<file path="config.mk">
export PLATFORM = ihp-sg13g2
export DESIGN_NAME = layer_collect_block
export DESIGN_NICKNAME = d
export VERILOG_FILES = /design/src/rtl/layer_collect_block.sv
export SDC_FILE = /design/constraint.sdc
export NUM_CORES = 1
export LEC_CHECK = 0
export BUFFER_PORTS_ARGS = -buffer_cell sg13g2_buf_2
export CELL_PAD_IN_SITES_DETAIL_PLACEMENT = 0
export CELL_PAD_IN_SITES_GLOBAL_PLACEMENT = 2
export CORE_ASPECT_RATIO = 0.7
export CORE_MARGIN = 24
export CORE_UTILIZATION = 40
export CTS_BUF_LIST = sg13g2_buf_8
export CTS_CLUSTER_SIZE = 7
export DETAILED_ROUTE_END_ITERATION = 10
export GPL_TIMING_DRIVEN = 0
export PLACE_DENSITY = 0.92
export SYNTH_ARGS = -nofsm -noshare
export SYNTH_HDL_FRONTEND = slang
export SYNTH_SLANG_ARGS = --single-unit
</file>
<file path="constraint.sdc">
create_clock -name clk -period 1.15 [get_ports clk]
set_input_delay 0.23 -clock clk [delete_from_list [all_inputs] [get_ports clk]]
set_output_delay 0.23 -clock clk [all_outputs]
set_load 0.005 [all_outputs]
</file>
<file path="src/rtl/layer_collect_block.sv">
// Serial-to-parallel collector: packs elem_n serial words into a shadow
// register and publishes the full vector atomically with a one-cycle done pulse.
module layer_collect_block #(
  parameter int unsigned elem_n     = 5,
  parameter int unsigned data_width = 16
) (
  input  logic                         clk,
  input  logic                         rst,
  input  logic                         start_in,
  input  logic                         valid_in,
  input  logic [data_width-1:0]        data_in,
  output logic [data_width*elem_n-1:0] data_out,
  output logic                         done_out,
  output logic                         busy,
  output logic                         drop_out
);

  localparam int unsigned IDX_W = (elem_n > 1) ? $clog2(elem_n) : 1;
  localparam int unsigned VEC_W = data_width * elem_n;
  localparam logic [IDX_W-1:0] LAST_IDX = IDX_W'(elem_n - 1);

  typedef enum logic {
    IDLE    = 1'b0,
    COLLECT = 1'b1
  } state_t;

  state_t           state_q, state_d;
  logic [IDX_W-1:0] idx_q, idx_d;
  logic [VEC_W-1:0] shadow_q, shadow_d;
  logic [VEC_W-1:0] data_out_d;
  logic             done_d, drop_d;
  logic             wr_en;
  logic [IDX_W-1:0] wr_idx;

  // Next-state, slot write and publish decisions
  always_comb begin
    state_d    = state_q;
    idx_d      = idx_q;
    shadow_d   = shadow_q;
    data_out_d = data_out;
    done_d     = 1'b0;
    drop_d     = 1'b0;
    wr_en      = 1'b0;
    wr_idx     = '0;

    case (state_q)
      IDLE: begin
        if (start_in) begin
          state_d = COLLECT;
          idx_d   = '0;
          wr_en   = valid_in;
        end else if (valid_in) begin
          drop_d = 1'b1;
        end
      end
      COLLECT: begin
        if (start_in) begin
          // Restart discards the partial vector; a coincident word becomes word 0
          drop_d = 1'b1;
          idx_d  = '0;
          wr_en  = valid_in;
        end else if (valid_in) begin
          wr_en  = 1'b1;
          wr_idx = idx_q;
        end
      end
      default: state_d = IDLE;
    endcase

    for (int unsigned k = 0; k < elem_n; k++) begin
      if (wr_en && (wr_idx == IDX_W'(k))) begin
        shadow_d[k*data_width +: data_width] = data_in;
      end
    end

    if (wr_en) begin
      if (wr_idx == LAST_IDX) begin
        data_out_d = shadow_d;
        done_d     = 1'b1;
        state_d    = IDLE;
        idx_d      = '0;
      end else begin
        idx_d = wr_idx + IDX_W'(1);
      end
    end
  end

  // State, shadow and registered outputs
  always_ff @(posedge clk) begin
    if (rst) begin
      state_q  <= IDLE;
      idx_q    <= '0;
      shadow_q <= '0;
      data_out <= '0;
      done_out <= 1'b0;
      drop_out <= 1'b0;
      busy     <= 1'b0;
    end else begin
      state_q  <= state_d;
      idx_q    <= idx_d;
      shadow_q <= shadow_d;
      data_out <= data_out_d;
      done_out <= done_d;
      drop_out <= drop_d;
      busy     <= (state_d == COLLECT);
    end
  end

endmodule

</file>
# Yosys cells after proc, flatten, opt, wreduce, memory -nomap -nowiden
# Cells that the tools add are included.
[word_totals]
ff_bits = 166
inputBits = 20
output_inout_bits = 83
elab_cells = 44
[classes]
addsub = 1
n_eq_ne = 4
muxes = 22
bitwise_logic = 2
reduce_logical = 9
[op_table]
columns = ["cell", "count"]
rows = [
  ["2-to-1 mux 16 bit", 5],
  ["2-to-1 mux 3 bit", 6],
  ["2-to-1 mux 1 bit", 9],
  ["== test 3 x 2 -> 1 bit, second input constant", 2],
  ["logical AND 1 bit", 5],
  ["case mux 1 bit (2 select lines)", 2],
  ["adder 3 x 1 -> 3 bit, second input constant", 1],
  ["== test 3 x 1 -> 1 bit, second input constant", 1],
  ["== test 3 bit, second input constant", 1],
  ["logical NOT 3 bit", 1],
  ["inverter 1 bit", 2],
  ["AND reduction 2 bit", 1],
  ["nonzero test 2 bit", 1],
  ["OR reduction 2 bit", 1],
]

# Longest topological paths before layout
# Gate-level depths: netlist of run 1.
[logic_depth]
depth_word = 6
depth_mapped = 8

# Worst setup path before layout of run 1
# Ideal clock, no wire load.
[synth_path]
kind = "input -> register"
start = "input valid_in"
end = "register data_out[12]"
setup_ns = 0.132
arrival_time_ns = 0.927
required_ns = 1.018
path_slack_ns = 0.091
cell_stages = 8
path_buffers = 4
path_cell_list = "buf_4 > nor2b_2 > nand4_1 > buf_4 > buf_8 > buf_8 > nand2_2 > a21oi_2"
[synth_between]
elab_chain_cells = 6
[synth_rtl]
columns = ["item", "line_no", "rtl"]
rows = [
  ["start: declaration", "10", "input logic valid_in,"],
  ["2-to-1 mux 3 bit", "62", "end else if (valid_in) begin"],
  ["2-to-1 mux 3 bit", "57", "if (start_in) begin"],
  ["2-to-1 mux 3 bit", "46", "case (state_q)"],
  ["logical NOT 3 bit", "71", "if (wr_en && (wr_idx == IDX_W'(k))) begin"],
  ["logical AND 1 bit", "71", ""],
  ["2-to-1 mux 16 bit", "71", ""],
  ["end signal: assignment", "102", "data_out <= data_out_d;"],
  ["end: declaration", "12", "output logic [data_width*elem_n-1:0] data_out,"],
]
# Several ways; a longest one is shown, not always the timed one.
# A chain may end at the register's enable or synchronous reset.

# Worst setup path after layout of run 1
[layout_path]
start = "register state_q"
end = "register data_out[22]"
[layout_between]
elab_chain_cells = 4
[layout_rtl]
columns = ["item", "line_no", "rtl"]
rows = [
  ["start: declaration", "27", "state_t state_q, state_d;"],
  ["start signal: assignment", "99", "state_q <= state_d;"],
  ["2-to-1 mux 3 bit or inverter 1 bit (tied branches)", "--", ""],
  ["== test 3 x 1 -> 1 bit or case mux 1 bit (2 select lines) (tied branches)", "71, 46", ""],
  ["logical AND 1 bit", "71", ""],
  ["2-to-1 mux 16 bit", "71", ""],
]
# Several ways; a longest one is shown, not always the timed one.

==> reports/metrics.cfg, run 1 <==
[placed_design]
globalplace.congestion = 0.530
dpl.hpwl_um = 21300
io_buffers = 99

[power]
p_leak_nw = 938
p_comb_frac = 0.032
p_int_mw = 10.4
power_per_cell_area_nw_per_um2 = 738
p_seq_frac = 0.579
clkPwrFrac = 0.389
p_sw_mw = 1.92
ir_drop_mv = 6.06
power_mw = 12.3
power_switching_share = 0.156

[clock_tree]
cts_max_level = 5
clock-sinks = 150
cts-root-buf = buf_8
clk_path_buf_depth = 3
clk-insertion-delay-late_ns = 0.31
numCtsBuffers = 49
cts.clk_slew.worst_paths_ns = 0.03
postCtsHoldBufs = 0
cts_tree = built

[sta]
setup_viol = 0
slew_headroom = 0.889
finClkSkew_ns = 0.00987
rsz0062_at_grt = yes
setup-tns-final_ns = 0
worst_pin_slew_ns = 0.279
fin_crit_ns = 1.14
fmax_mhz = 877
finalHoldViolCount = 0
drv_fanout = 1
period_share = 0.992
slew_viol_final = 0

[synthesis]
synth_flop_cell = dfrbpq_1
synth_most_common_cell = dfrbpq_1
synth_top_area_frac = 0.599
ys_types = 25
yosysWarnings = 1
synth_seq_cells = 150
synth_top_area_cell = dfrbpq_1
synth_common_cells = dfrbpq_1, nand2_1, a21oi_1, o21ai_1, nand3b_1
netlist_area_um2 = 12300
synth.avg_cell_area_um2 = 18.9
synth-seq-area-share = 0.599
synthCells = 648
synthTopCellsByArea = dfrbpq_1, nand2_1, a21oi_1

[setup_path]
crit_path_end_kind = register
cpLargestDelayFamily = buffers and inverters
crit_required_ns = 1.33
crit_type = register to register
worst_setup_path_start_kind = register
max_stage_delay_ns = 0.19
cp_slowest_cell = dfrbpq_2
worstPathCellList = nor2b_2, nand4_1, buf_4, buf_16, buf_16, buf_16, buf_16, nand2_2, a21oi_1
timing.critical_path.buf_inv = 5
cpMostUsedCell = buf_16
crit_fanout = 8
crit_arrival_ns = 1.32

[global_route]
grt_pass1_wl_um = 42200
grt-ovfl-total = 0
grtUsageTotal = 0.0744
grt_max_degree = 17
antenna_found_initial = 0
grt_pass1_vias = 5963

[run_status]
outcome = complete, but fails checks
violations = max-fanout violations

[route]
wl_per_cell_um = 27.3
ant_nets = 0
drtIter0Drc = 236
vias = 5399
avgViaCountPerCell = 5.28
drc_errors = 0
dr.pass1.iters = 5
wirelength_um = 27900

[floorplanning]
dieArea_um2 = 50100
die_h_um = 195
dieWidth_um = 257
num_rows = 38
tapCellCount = 0
initial_core_util = 0.408
core_um2 = 30100
ios = 103

[finish]
drive_above_1_share = 0.319
num-nets-final = 1035
fillers = 1676
diodes = 0
area_growth_syn_to_layout_pct = 36.0

[run]
max_cap_viol_count = 0

[min_path]
hold_class = input pin to register

[registers in the layout (all words and copies together) (netlist names)]
register / flops
done_out: 1
shadow_q: 64
drop_out: 1
data_out: 80
state_q: 1
idx_q: 3
[cell usage in the layout, fill, tap and decap left out]
master and instances:
buf_2 116, buf_8 78, and4_1 1, nor2_2 1, a21oi_1 68, buf_4 18, a21o_1 2, buf_1 60
nor3_1 3, inv_1 11, xor2_1 1, nand3_1 18, nand2b_1 18, tiehi 150, a21oi_2 31, buf_16 8
nand2_1 96, nand3b_1 48, nand2_2 67, nor2_1 3, a22oi_1 2, nor2b_2 3, inv_2 1, dfrbpq_2 3
nand4_1 4, o21ai_1 65, dfrbpq_1 147
[routing by layer]
metal | vias to the layer above | track usage | part of all wire | wire length, µm
Metal1 | 2915 | - | - | -
Metal4 | 8 | 0.0000851 | 0.017 | 475
Metal5 | - | 0 | 0.0033 | 93
Metal2 | 2409 | 0.165 | 0.49 | 13700
Metal3 | 67 | 0.135 | 0.49 | 13600
[power groups by stage]
stage	sequential, mW	clock [mW]	combinational [mW]
2_1_floorplan	7.19	0	0.224
3_3_place_gp	7.19	0	0.339
3_5_place_dp	7.19	0	0.362
4_1_cts	7.14	4.83	0.376
5_1_grt	7.14	5.10	0.439
6_report	7.14	4.79	0.395
[stage by stage]
step / cell area, µm² / setup slack [ns] / cells / hold WS [ns] / utilization
floorplan: 13400 / 0.0909 / 797 / 0.270 / -
global placement: 14300 / -0.102 / 896 / 0.284 / 0.474
detailed placement: 14600 / -0.819 / 946 / 0.286 / 0.486
CTS: 16300 / -0.0156 / 1016 / 0.0922 / 0.544
global route: 16700 / -0.0514 / 1023 / 0.104 / 0.555
finish: 16700 / 0.00961 / 1023 / 0.112 / 0.555
[layout make-up]
class	count	area, µm²	area share
Timing Repair Buffer	169	1890	0.113
Inverter	2	12.7	0.000761
Buffer	62	907	0.0543
Clock inverter	10	54.4	0.00326
Multi-Input combinational cell	431	4240	0.254
Sequential cell	150	7350	0.440
Tie cell	150	1090	0.0652
Clock buffer	49	1160	0.0692
[cells by family (layout without fill, tap and decap cells)]
family | Yosys count | count (layout) | synth area share
AO/OA/AOI/OAI | 168 | 168 | 0.134
XOR/XNOR | 1 | 1 | 0.00118
buffers and inverters | 66 | 292 | 0.0686
flip-flops | 150 | 150 | 0.599
other | 1 | 150 | 0.000591
AND/OR/NAND/NOR | 262 | 262 | 0.197
[path summary, 6_finish.rpt]
path	start	end	slack [ns]	cells past startpoint
worst max register to register	state_q$_SDFF_PP0_	data_out[22]$_SDFFE_PP0P_	0.01	9
worst min-delay path	data_in[11]	data_out[75]$_SDFFE_PP0P_	0.11	3
worst max-delay path	state_q$_SDFF_PP0_	data_out[22]$_SDFFE_PP0P_	0.01	9
worst min register to register	data_out[33]$_SDFFE_PP0P_	data_out[33]$_SDFFE_PP0P_	0.29	2
[worst register-to-register path: stages, from the launching register on]
cell      delay, ns
dfrbpq_2       0.19
nor2b_2        0.13
nand4_1        0.15
buf_4          0.14
buf_16         0.08
buf_16         0.08
buf_16         0.08
buf_16         0.08
nand2_2        0.03
a21oi_1        0.06
[timing repair]
action | 4_1_cts | 5_1_grt
resized for setup | 91 | 39
pin swaps | 3 | 19
setup endpoints to repair | 125 | 128
setup buffers | 11 | 9
(Power assumes the default switching activity.)
==> inputs of run 2 (changes only) <==
Clock period 1.15 ns to 1.1 ns, I/O delays scaled along.
==> run 2 against run 1 <==
  * The run ends with max-fanout violations, negative setup slack unresolved
  * Clock skew down 0.0037 ns
  * Sequential power up 4.6%
  * Design area up 5.7%
  * Fmax down 2.0%
  * Flip-flop and latch count unchanged
  * Wire length up 3.2%
  * Count of clock-buffer cells in the layout unchanged
  * Core utilization up 3.2 points
  * Die area unchanged
  * Worst setup slack worse by 0.074 ns
  * Critical path type unchanged
  * Critical endpoint is now shadow_q[6]$_SDFF_PP0_
  * Largest cell class unchanged
  * Largest power group unchanged
==> reports/metrics.cfg, run 2 (synthesized netlist as in run 1, its figures left out) <==
[finish]
layout_commonest_cell = tiehi
final_cell_mix = tiehi, dfrbpq_1, buf_2, nand2_2, nand2_1
drive_above_1_share = 0.354
top_regs = data_out (80), shadow_q (64), idx_q (3)
final_cell_area_um2 = 17600
fin_util = 0.587
area_growth_syn_to_layout_pct = 43.8
regMostFlops = data_out
register_area_um2 = 7350
multi_input_area_um2 = 4350
largest_register_ffs = 80
fillers = 1596
num-nets-final = 1052
diodes = 0

[floorplanning]
dieWidth_um = 257
die_h_um = 195
tapCellCount = 0
ios = 103
dieArea_um2 = 50100
core_um2 = 30100
num_rows = 38
initial_core_util = 0.408

[sta]
period_share = 1.06
finalHoldViolCount = 0
fmax_mhz = 859
rsz0062_at_grt = yes
drv_fanout = 1
setup-tns-final_ns = -1.53
fin_crit_ns = 1.16
finClkSkew_ns = 0.00612
slew_viol_final = 0
worst_pin_slew_ns = 0.250
setup_viol = 66
slew_headroom = 0.900
worst_slack_ns = -0.0639

[placed_design]
pre_cts_ws_ns = -0.859
dpl.hpwl_um = 21300
io_buffers = 99
globalplace.congestion = 0.530
postPlaceCellArea_um2 = 14600

[power]
p_leak_nw = 905
power_per_cell_area_nw_per_um2 = 733
ir_drop_mv = 8.91
power_switching_share = 0.157
p_comb_frac = 0.036
clkPwrFrac = 0.387
power_mw = 12.9
p_seq_frac = 0.577
p_int_mw = 10.9
p_sw_mw = 2.03

[setup_path]
worstPathCellList = nor2b_2, buf_1, buf_1, a21o_1, buf_8, buf_16, buf_16, nand3_1, a21oi_1
crit_path_end_kind = register
worst_setup_path_start_kind = register
crit_required_ns = 1.27
crit_fanout = 8
cp_slowest_cell = dfrbpq_2
reg2reg_from = state_q$_SDFF_PP0_
crit_type = register to register
reg2reg_to = shadow_q[6]$_SDFF_PP0_
reg2regPathDepth = 9
rrSetupSlack_ns = -0.06
crit_arrival_ns = 1.34
max_stage_delay_ns = 0.19

[run]
max_cap_viol_count = 0

[run_status]
violations = max-fanout violations, negative setup slack
outcome = complete, but fails checks

[min_path]
hold-path-endpoint = data_out[75]$_SDFFE_PP0P_
holdCritStartpoint = data_in[11]
whs_path_depth = 3
hold_class = input pin to register

[clock_tree]
clk_path_buf_depth = 3
cts.clk_slew.worst_paths_ns = 0.03
numCtsBuffers = 49
cts_max_level = 5
cts-root-buf = buf_8
clock-sinks = 150
cts_tree = built
clk-insertion-delay-late_ns = 0.30

[global_route]
grt_pass1_wl_um = 43000
grt_max_degree = 17
grt-ovfl-total = 0
grtUsageTotal = 0.0759
grt_pass1_vias = 6022
antenna_found_initial = 0

[route]
drc_errors = 0
wl_metal4_um = 525
wirelength_um = 28800
ant_nets = 0
avgViaCountPerCell = 5.27
highest_layer = Metal5
wl_per_cell_um = 27.7
dr.pass1.iters = 4
vias = 5480
dr_wl_metal3_um = 13800
wirelength_metal2_um = 14300
drtIter0Drc = 247

-- run 2: changes by cell type in the layout (fill, tap and decap cells not counted), sizes merged --
cell	change
buf	+17
-- run 2: worst max-delay path, delay by kind of cell, from the launching register on --
kind            cells  cell delay (ns)
buf+inv             5             0.41
simple gates        2             0.22
compound gates      2             0.22
flops               1             0.19
-- run 2: area by class of cell --
class	instances	share of cell area
clock buffers	49	0.0655
repair buffers	187	0.145
plain buffers	61	0.0605
inverters	2	0.000720
clock inverters	10	0.00308
flip-flops and latches	150	0.417
multi-input cells	431	0.247
tie cells	150	0.0617
-- run 2: what timing repair did --
action | in CTS | in global routing
resized for setup | 156 | 53
hold buffers | 0 | 0
pin swaps | 27 | 12
setup buffers | 21 | 18
endpoints found under the setup margin | 136 | 140
-- run 2: how the worst max path moves through the flow --
stage / end / cells past startpoint / startpoint / slack, ns
floorplan: data_out[12]$_SDFFE_PP0P_ / 8 / valid_in / 0.05
global placement: shadow_q[36]$_SDFF_PP0_ / 5 / rst / -0.14
detailed placement: data_out[41]$_SDFFE_PP0P_ / 10 / start_in / -0.86
CTS: data_out[28]$_SDFFE_PP0P_ / 10 / state_q$_SDFF_PP0_ / -0.04
global route: shadow_q[6]$_SDFF_PP0_ / 9 / state_q$_SDFF_PP0_ / -0.11
finish: shadow_q[6]$_SDFF_PP0_ / 9 / state_q$_SDFF_PP0_ / -0.06
-- run 2: metal layers --
metal   up-vias  global-route usage
Metal1     2949                   -
Metal4        5                   0
Metal5        -                   0
Metal2     2444               0.171
Metal3       82               0.136
-- run 2: power by group through the flow --
stage | Clock (mW) | Combinational [mW] | Sequential, mW
global placement | 0 | 0.354 | 7.52
CTS | 5.05 | 0.413 | 7.46
floorplan | 0 | 0.235 | 7.51
detailed placement | 0 | 0.379 | 7.52
global route | 5.34 | 0.515 | 7.46
finish | 5.00 | 0.471 | 7.47
-- run 2: through the flow --
step	hold WS, ns	instances
floorplan	0.270	797
global placement	0.284	896
detailed placement	0.286	946
CTS	0.0822	1026
global route	0.0918	1040
finish	0.106	1040
==> inputs of run 3 (changes only) <==
Settings changed: BUFFER_PORTS_ARGS -buffer_cell sg13g2_buf_2 to default, CORE_UTILIZATION 40 to 39, DONT_BUFFER_PORTS from default to 1, PLACE_DENSITY 0.92 to 0.88.
Clock period 1.1 ns to 0.9 ns, I/O delays scaled along.
==> run 3 against run 2 <==
  * The flow still finishes with violations (max-fanout violations, negative setup slack)
  * Core utilization shrank 2.2 points
  * Non-clock buffer count is 84 lower
  * First-iteration DRC count is 19% higher
  * Worst hold slack got worse by 0.044 ns
  * Flip-flop and latch count stayed put
  * Combinational power increased by 26%
  * Via count shrank 0.71%
  * Design area is 2.6% lower
  * Clock power grew 23%
  * Critical path type unchanged
==> reports/metrics.cfg, run 3 (synthesized netlist as in run 1, its figures left out) <==
[route]
wirelength_um = 31300
ant_nets = 0
avgViaCountPerCell = 5.69
wl_per_cell_um = 32.7
dr_wl_metal3_um = 14700
wl_metal4_um = 773
wirelength_metal2_um = 15800
highest_layer = Metal4
drtIter0Drc = 294
vias = 5441
drc_errors = 0
dr.pass1.iters = 4

[sta]
rsz0062_at_grt = yes
setup_viol = 146
period_share = 1.41
finalHoldViolCount = 0
finClkSkew_ns = 0.00687
fmax_mhz = 790
fin_crit_ns = 1.27
slew_headroom = 0.879
worst_slack_ns = -0.365
slew_viol_final = 0
drv_fanout = 1
holdWs_ns = 0.0625
worst_pin_slew_ns = 0.304

[floorplanning]
dieWidth_um = 260
num_rows = 38
die_h_um = 196
initial_core_util = 0.404
ios = 103
core_um2 = 30400
tapCellCount = 0
dieArea_um2 = 51100

[setup_path]
crit_type = register to register
reg2reg_from = state_q$_SDFF_PP0_
reg2regPathDepth = 10
crit_required_ns = 1.07
reg2reg_to = data_out[34]$_SDFFE_PP0P_
crit_fanout = 8
rrSetupSlack_ns = -0.37
worst_setup_path_start_kind = register
crit_arrival_ns = 1.44
crit_path_end_kind = register
critPathLaunch = state_q$_SDFF_PP0_

[finish]
finalNonFillerCells = 956
fillers = 1564
area_growth_syn_to_layout_pct = 40.1
register_area_um2 = 7350
num-nets-final = 968
top_regs = data_out (80), shadow_q (64), idx_q (3)
final_cell_mix = tiehi, dfrbpq_1, nand2_2, buf_8, nand2_1
regMostFlops = data_out
drive_above_1_share = 0.297
final_cell_area_um2 = 17200
largest_register_ffs = 80
diodes = 0
layout_commonest_cell = tiehi
multi_input_area_um2 = 4400

[placed_design]
dpl.hpwl_um = 23300
globalplace.congestion = 0.534
postPlaceCellArea_um2 = 13900
io_buffers = 0
numPlacedInstances = 847

[clock_tree]
cts-root-buf = buf_8
clk-insertion-delay-late_ns = 0.31
cts.clk_slew.worst_paths_ns = 0.03
clock-sinks = 150
cts_tree = built
clk_path_buf_depth = 3
cts_max_level = 5
numCtsBuffers = 49

[global_route]
grt-ovfl-total = 0
grt_max_degree = 17
antenna_found_initial = 0
grt_pass1_wl_um = 45200
grtUsageTotal = 0.0797
grt_pass1_vias = 5817

[power]
p_leak_nw = 967
ir_drop_mv = 24.1
power_per_cell_area_nw_per_um2 = 923

[run_status]
outcome = complete, but fails checks
violations = max-fanout violations, negative setup slack

[run]
max_cap_viol_count = 0

[min_path]
hold_class = input pin to register
holdCritStartpoint = data_in[15]
hold-path-endpoint = shadow_q[31]$_SDFF_PP0_
whs_path_depth = 2

==> run 3: power breakdown <==
group,internal (mW),switching (mW),total [mW]
Sequential,9.10,0.0264,9.13
Clock,4.01,2.13,6.14
Combinational,0.246,0.348,0.594
==> run 3: how the worst max path moves through the flow <==
stage,endpoint,depth (start not counted)
2_1_floorplan,data_out[32]$_SDFFE_PP0P_,7
3_3_place_gp,data_out[12]$_SDFFE_PP0P_,5
3_5_place_dp,data_out[73]$_SDFFE_PP0P_,10
4_1_cts,data_out[34]$_SDFFE_PP0P_,10
5_1_grt,data_out[34]$_SDFFE_PP0P_,10
6_report,data_out[34]$_SDFFE_PP0P_,10
==> run 3: repair_timing <==
item / 4_1_cts / 5_1_grt
pin swaps: 32 / 34
gates resized for setup: 166 / 44
cloned: 0 / 0
endpoints found under the setup margin: 147 / 150
setup buffers: 23 / 13
hold endpoints to repair: 28 / 4
hold buffers: 16 / 4
==> run 3: worst max-delay path, stage by stage (launching register included) <==
cell and delay [ns]:
dfrbpq_2 0.20, buf_8 0.08, nor2b_2 0.12, nand4_1 0.20, buf_8 0.14, buf_16 0.08
buf_16 0.07, buf_16 0.07, buf_16 0.07, nand2_2 0.04, a21oi_2 0.05
==> run 3: area by class of cell <==
type,count,area share
Inverter,2,0.000633
Sequential cell,150,0.428
Multi-Input combinational cell,431,0.256
Timing Repair Buffer,103,0.113
Buffer,61,0.0686
Tie cell,150,0.0633
Clock buffer,49,0.0672
Clock inverter,10,0.00317
==> run 3: per-stage QoR <==
step | TNS [ns] | utilization | worst slack, ns | total power [mW]
6_report | -39.74 | 0.565 | -0.365 | 15.9
5_1_grt | -48.52 | 0.565 | -0.433 | 16.3
4_1_cts | -36.06 | 0.553 | -0.328 | 15.8
3_5_place_dp | -91.78 | 0.457 | -1.02 | 9.62
3_3_place_gp | -25.60 | 0.445 | -0.238 | 9.58
2_1_floorplan | -6.70 | - | -0.0888 | 9.49
==> run 3: routing by layer <==
metal   up-vias  GRT usage
Metal2     2547      0.183
Metal1     2783          -
Metal4        0    0.00195
Metal5        -          0
Metal3      111      0.139
